File: src/rtl/cpu_pkg.sv
// Shared CPU definitions: memory-access FSM states, access size codes and the
// alignment check used by both the store and load-extract paths.
package cpu_pkg;

   typedef enum logic [2:0] {
      ST_IDLE,
      ST_RD,
      ST_WAIT,
      ST_WR,
      ST_DONE
   } state_t;

   localparam logic [1:0] SZ_WORD = 2'b00;
   localparam logic [1:0] SZ_HALF = 2'b01;
   localparam logic [1:0] SZ_BYTE = 2'b10;
   localparam logic [1:0] SZ_RSVD = 2'b11;

   // High for a reserved size or an access that does not sit on its natural boundary.
   function automatic logic access_fault(input logic [1:0] size, input logic [1:0] addr_lo);
      logic bad;
      case (size)
         SZ_WORD: bad = (addr_lo != 2'b00);
         SZ_HALF: bad = addr_lo[0];
         SZ_BYTE: bad = 1'b0;
         default: bad = 1'b1;
      endcase
      return bad;
   endfunction

endpackage

File: src/rtl/store_merge.sv
// Little-endian sub-word merge: places the low bytes of data into the lanes of
// old_word selected by size and addr_lo.
module store_merge
   import cpu_pkg::*;
(
   input  logic [31:0] old_word,
   input  logic [31:0] data,
   input  logic [1:0]  size,
   input  logic [1:0]  addr_lo,
   output logic [31:0] merged
);

   always_comb begin
      merged = old_word;
      case (size)
         SZ_WORD: merged = data;
         SZ_HALF: begin
            if (addr_lo[1]) merged[31:16] = data[15:0];
            else            merged[15:0]  = data[15:0];
         end
         SZ_BYTE: begin
            case (addr_lo)
               2'd0:    merged[7:0]   = data[7:0];
               2'd1:    merged[15:8]  = data[7:0];
               2'd2:    merged[23:16] = data[7:0];
               default: merged[31:24] = data[7:0];
            endcase
         end
         default: merged = old_word;
      endcase
   end

endmodule

File: src/rtl/store_ctrl.sv
// Store sequencer: full-word stores write directly, halfword/byte stores do a
// read-modify-write of the containing word; misaligned or reserved sizes fault.
//
// state   | meaning
// --------+------------------------------------------------------------
// ST_IDLE | waiting for start; operands latched on the accepting edge
// ST_RD   | word address presented for the read
// ST_WAIT | read data valid; captured into old_q at the end of the cycle
// ST_WR   | one-cycle write of the merged word
// ST_DONE | completion pulse; fault also pulses here for rejected stores
module store_ctrl
   import cpu_pkg::*;
(
   input  logic        clk,
   input  logic        reset,
   input  logic        start,
   input  logic [1:0]  size,
   input  logic [31:0] addr,
   input  logic [31:0] store_data,
   input  logic [31:0] mem_rdata,
   output logic [31:0] mem_addr,
   output logic [31:0] mem_wdata,
   output logic        mem_wr,
   output logic        busy,
   output logic        done,
   output logic        fault
);

   state_t      state;
   state_t      state_nxt;
   logic [31:0] addr_q;
   logic [31:0] data_q;
   logic [31:0] old_q;
   logic [1:0]  size_q;
   logic [31:0] merged;
   logic        accept;

   assign accept = (state == ST_IDLE) && start;

   always_ff @(posedge clk) begin
      if (!reset) begin
         state  <= ST_IDLE;
         addr_q <= '0;
         size_q <= '0;
         data_q <= '0;
         old_q  <= '0;
      end else begin
         state <= state_nxt;
         if (accept) begin
            addr_q <= addr;
            size_q <= size;
            data_q <= store_data;
         end
         if (state == ST_WAIT) old_q <= mem_rdata;
      end
   end

   store_merge u_merge (
      .old_word (old_q),
      .data     (data_q),
      .size     (size_q),
      .addr_lo  (addr_q[1:0]),
      .merged   (merged)
   );

   always_comb begin
      state_nxt = state;
      mem_addr  = {addr_q[31:2], 2'b00};
      mem_wdata = '0;
      mem_wr    = 1'b0;
      busy      = 1'b1;
      done      = 1'b0;
      fault     = 1'b0;
      case (state)
         ST_IDLE: begin
            busy = 1'b0;
            if (start) begin
               if (access_fault(size, addr[1:0])) state_nxt = ST_DONE;
               else if (size == SZ_WORD)          state_nxt = ST_WR;
               else                               state_nxt = ST_RD;
            end
         end
         ST_RD:   state_nxt = ST_WAIT;
         ST_WAIT: state_nxt = ST_WR;
         ST_WR: begin
            mem_wr    = 1'b1;
            mem_wdata = merged;
            state_nxt = ST_DONE;
         end
         ST_DONE: begin
            done      = 1'b1;
            // Operands are still held, so the fault can be re-derived here.
            fault     = access_fault(size_q, addr_q[1:0]);
            state_nxt = ST_IDLE;
         end
         default: state_nxt = ST_IDLE;
      endcase
   end

endmodule

File: config.mk
export PLATFORM = asap7
export DESIGN_NAME = store_ctrl
export DESIGN_NICKNAME = d
export VERILOG_FILES = /design/src/rtl/cpu_pkg.sv /design/src/rtl/store_merge.sv /design/src/rtl/store_ctrl.sv
export SDC_FILE = /design/constraint.sdc
export NUM_CORES = 1
export LEC_CHECK = 0
export ABC_AREA = 1
export BUFFER_PORTS_ARGS = -buffer_cell BUFx2_ASAP7_75t_R
export CAP_MARGIN = 20
export CORE_AREA = 1 1 16 16.2
export CORNER = TC
export CTS_BUF_LIST = BUFx4_ASAP7_75t_R
export DETAILED_ROUTE_END_ITERATION = 12
export DIE_AREA = 0 0 17 17.2
export GPL_TIMING_DRIVEN = 0
export PLACE_DENSITY = 0.76
export SYNTH_ARGS = -nofsm -noshare
export SYNTH_HDL_FRONTEND = slang
export SYNTH_HIERARCHICAL = 1
export SYNTH_MINIMUM_KEEP_SIZE = 0
export SYNTH_SLANG_ARGS = --single-unit
File: constraint.sdc
# times in ps, capacitances in fF
create_clock -name clk -period 520 [get_ports clk]
set_input_delay 104 -clock clk [delete_from_list [all_inputs] [get_ports clk]]
set_output_delay 104 -clock clk [all_outputs]
set_load 3 [all_outputs]
# == Word level (Yosys, flattened, before mapping) ==
# Index checks and enable logic that the tools add are counted.
# classes
n_eq_ne,11
muxes,20
n_reduce_logical,8
# ops
cell,count
32-bit case mux with 3 select lines,1
16-bit two-way mux,2
32-bit two-way mux,1
8-bit two-way mux,4
3-bit case mux with 4 select lines,1
2-bit by 1-bit == test with 1-bit output (second input constant),3
2-bit == test (second input constant),3
3-bit by 2-bit == test with 1-bit output (second input constant),2
2-bit logical NOT,3
1-bit two-way mux,6
3-bit two-way mux,2
1-bit case mux with 3 select lines,2
2-bit nonzero test,2
3-bit by 1-bit == test with 1-bit output (second input constant),1
3-bit == test (second input constant),1
3-bit logical NOT,1
3-bit OR reduction,1
2-bit two-way mux,1
2-bit != test (second input constant),1
1-bit logical AND,1
# totals
regBits,101
output_inout_bits,68
wordCells,44

# == Longest topological paths before layout ==
# logic_depth
ltp_word,7
ltp_mapped,9
ltp_nobuf,7

# == Hierarchy ==
# Netlist, hierarchy kept.
# modules_own_cells
mod,instances,cells_each,area_per_inst_um2
store_ctrl,1,637,80.511
store_merge,1,265,27.542

# == Worst setup path before layout ==
# No wires, ideal clock.
# synth_path
path_kind,register -> output
startpoint,register size_q[1]
endpoint,output port mem_wdata[25]
arrival_ps,248.4
required_ps,416.0
setup_slack_ps,167.6
path_stages_with_launch,9
path_cell_list,DFFHQNx1 > INVx1 > BUFx12f > INVx6 > AOI21x1 > BUFx12f > OAI21x1 > NAND2x2 > AND2x2
# synth_via
elab_chain_len,3
elab_cells_between_ends,5
classes_between,2 x eq/ne; 2 x mux; 1 x reduce/logical
# synth_lines
item,line_no,text
"start, declared",store_ctrl.sv:34,logic [1:0] size_q;
"start signal, assigned",store_ctrl.sv:51,size_q <= size;
2-bit == test (tied with other cells),store_merge.sv:15,case (size)
32-bit case mux with 3 select lines (*),store_merge.sv:15,
named net merged[25],store_ctrl.sv:35,logic [31:0] merged;
32-bit two-way mux (*),store_ctrl.sv:74,case (state)
"end, declared",store_ctrl.sv:22,"output logic [31:0] mem_wdata,"
# Mark *: on every way through the listed nets, which the timed path passes. The rest lies on a longest branch.

# == Final worst setup path ==
# layout_path
startpoint,register size_q[1]
endpoint,output port mem_wdata[26]
# The elaborated chain is that of the path after synthesis.

==> summary.txt <==
Outcome
  – Status: complete, no violations

Placed design
  – HPWL after DPL: 1.86 mm
  – GPL Wtd Cong: 0.576
  – Port bufs: 165
  – Pre-CTS setup slack: 127 ps

Drt
  – M3 wire length: 1.05 mm
  – WL/cell: 1.90 um
  – Routed wire length: 2.27 mm
  – # DRC: 0
  – Wire length on M4: 249 um
  – Post-route ant nets: 0
  – Detailed Route Iter0 Violations: 143
  – Drt pass-1 iters: 3
  – Vias per std cell: 6.46
  – WL M2: 886 um
  – Vias post-DR: 7,723

Clock network
  – Worst-skew pair later-pin latency: 69 ps
  – Clock-pin transition on the worst setup and hold timing paths: 34 ps
  – Root buf cell: BUFx4
  – Setup Fix Bufs, Post-CTS: 0
  – Sink Count: 101
  – # hold bufs at CTS: 0
  – CTS tree: done
  – H-tree Lvls: 3
  – Clock tree buffer depth: 2
  – Post-CTS Resized: 0
  – CTS buffer count: 9

Setup path
  – Flop-to-flop setup slack: 264 ps
  – Setup crit end kind: output pin
  – CP cell instances: INVx1 > BUFx12f > INVx6 > AOI21x1 > BUFx12f > OAI21x1 > NAND2x2 > AND2x2 > BUFx2
  – Setup crit start kind: flip-flop
  – Crit path largest cell delay: 66 ps
  – WP data required: 416 ps
  – CP Max Fanout: 10
  – WP data arrival: 370 ps
  – Cells on worst reg2reg path: 5
  – R2R Path End: old_q[23]
  – Type of the worst setup path: reg2out
  – Reg2reg start: state[2]
  – Cell mode on critical path: BUFx12f
  – CP max-delay cell: DFFHQNx1

Logic synthesis
  – Simple-Gate Fraction of Synth Area: 25.2%
  – Sequential share of the synthesized area: 27.3%
  – Largest family of logic cells by synthesized area: compound AO/OA/AOI/OAI gates
  – Fraction of synthesized cell area in xor and xnor cells: 0%
  – Asr flop ratio synth: 0%
  – Warnings from Yosys: 33
  – Post-synthesis register bit count: 101
  – Top FF cell, synth: DFFHQNx1
  – Synthesized area per cell: 0.120 um^2
  – Cell variety after synth: 30
  – Syn Std Cell Area: 108 um^2
  – Adder-cell share of the synthesized area: 0%
  – Complex-gate fraction of the synthesized area: 32.1%
  – Synth Instances: 902

GRT
  – Global route total overflow: 0
  – Overall routing resource usage: 9.58%
  – Number of global-route vias before repair: 7,414
  – Largest net degree at the start of global routing: 20
  – Global-route wire length before repair: 3.60 mm

Hold path
  – Worst Hold Depth: 3
  – Hold Crit Endpoint: state[2]
  – Hold path startpoint: reset
  – Worst Hold Class: in2reg

Floorplanning
  – Io pins: 169
  – Die Span Y: 17.2 um
  – Row count: 56
  – Core Box Area: 226 um^2
  – Die area: 292 um^2
  – Die extent in x: 17 um
  – Starting Density: 47.8%

Power and ir drop
  – Clock Power Share: 21.4%
  – Maximum vdd drop: 1810 uV
  – Switching share of power: 39.8%
  – Leak pwr: 110 nW
  – Flop pwr share: 41.5%
  – P_int: 0.380 mW
  – PwrDens: 5020 mW/mm^2
  – Logic gate share of total power: 37.1%
  – Switching power: 0.251 mW

Finish
  – Share of cells above drive strength 1: 35.6%
  – Nets: 1,180
  – Diode count: 0
  – Synth-to-layout area growth: 16.4%
  – Commonest non-fill, non-tap cell in the layout: BUFx2
  – Most frequent cells in the layout: BUFx2, INVx1, OAI21x1, AOI21x1, DFFHQNx1

STA
  – Tmin final: 474 ps
  – F_max: 2110 MHz
  – Unrepaired setup endpoints after global routing: no
  – Setup violators final: 0
  – TNS Setup: 0 ps
  – Final-report hold violation count: 0
  – Headroom to the max-slew limit: 69.0%
  – Fin. max-slew vios: 0
  – Slew @ Worst Pin: 99.2 ps
  – Crit share post-route: 91.2%
  – Worst hold slack: 52.6 ps
  – Worst setup margin: 45.9 ps
  – Max Clock Skew: 4.99 ps

Flow run
  – Max cap viols: 0
## critical path, delay by kind of cell, from the launching register on
family	cells	cell delay, ps
AOI/OAI and AO/OA	2	63
buffers and inverters	5	129
DFF	1	66
and+or+nand+nor	2	35
## through the flow
step | area [um^2] | utilization, % | power, mW | std cells
after floorplan | 108 | - | 0.463 | 903
after global placement | 123 | 54.6 | 0.506 | 1180
after detailed placement | 123 | 54.6 | 0.507 | 1180
after CTS | 126 | 55.6 | 0.633 | 1196
after global routing | 126 | 55.6 | 0.650 | 1196
final | 126 | 55.6 | 0.631 | 1196
## cells in the mapped netlist (15+ instances only)
cell      instances  area, um^2
NAND3x1          77        12.3
NAND2x2          15        2.19
OA21x2           32        3.27
AND2x2           35        3.06
AOI211x1         18        3.15
OAI21x1         108        12.6
BUFx2            72        5.25
INVx1           162        7.09
AO21x1           25        2.19
NAND2x1          45        3.94
NOR2x1           42        3.67
AOI21x1         107        12.5
DFFHQNx1        101        29.5
## power by group through the flow
stage | registers [mW] | clock network (mW) | logic, mW
after floorplan | 0.272 | 0 | 0.191
after global placement | 0.272 | 0 | 0.233
after detailed placement | 0.272 | 0 | 0.235
after CTS | 0.262 | 0.136 | 0.235
after global routing | 0.263 | 0.142 | 0.246
final | 0.262 | 0.135 | 0.234
## cells by family after synthesis
group,Yosys count
AO/OA/AOI/OAI,299
AND/OR/NAND/NOR,231
flip-flops,101
other,1
buffers and inverters,270
## flip-flops by register name, summed over array words and instances (netlist names)
| register | cells |
|---|---|
| addr_q | 32 |
| data_q | 32 |
| old_q | 32 |
| state | 3 |
| size_q | 2 |
## final cells by class
cell class | instances | area, um^2
Tie cell | 2 | 0.0875
Multi-Input combinational cell | 530 | 62.0
Buffer | 103 | 9.03
Clock inverter | 7 | 1.41
Fill cell | 1291 | 100
Sequential cell | 101 | 29.5
Inverter | 167 | 7.54
Tap cell | 112 | 3.27
Clock buffer | 9 | 0.919
Timing Repair Buffer | 165 | 12.0
## how the worst max path moves through the flow
stage	slack, ps	from	end	cells after the start
floorplan	168	size_q[1]	mem_wdata[25]	8
global placement	129	size_q[1]	mem_wdata[29]	9
detailed placement	127	size_q[1]	mem_wdata[29]	9
CTS	47	size_q[1]	mem_wdata[29]	9
global route	30	size_q[1]	mem_wdata[26]	9
finish	46	size_q[1]	mem_wdata[26]	9
## layer usage
metal  vias to the layer above  share of wire [%]  global-route usage (%)
M1                        3204                  -                       -
M2                        4024                 39                    21.7
M3                         402                 46                    18.2
M4                          93                 11                    4.23
M5                           0                3.7                    2.86
M6                           0                  0                       0
M7                           -                  0                       0
No activity file was read; power rests on OpenSTA's default activity.
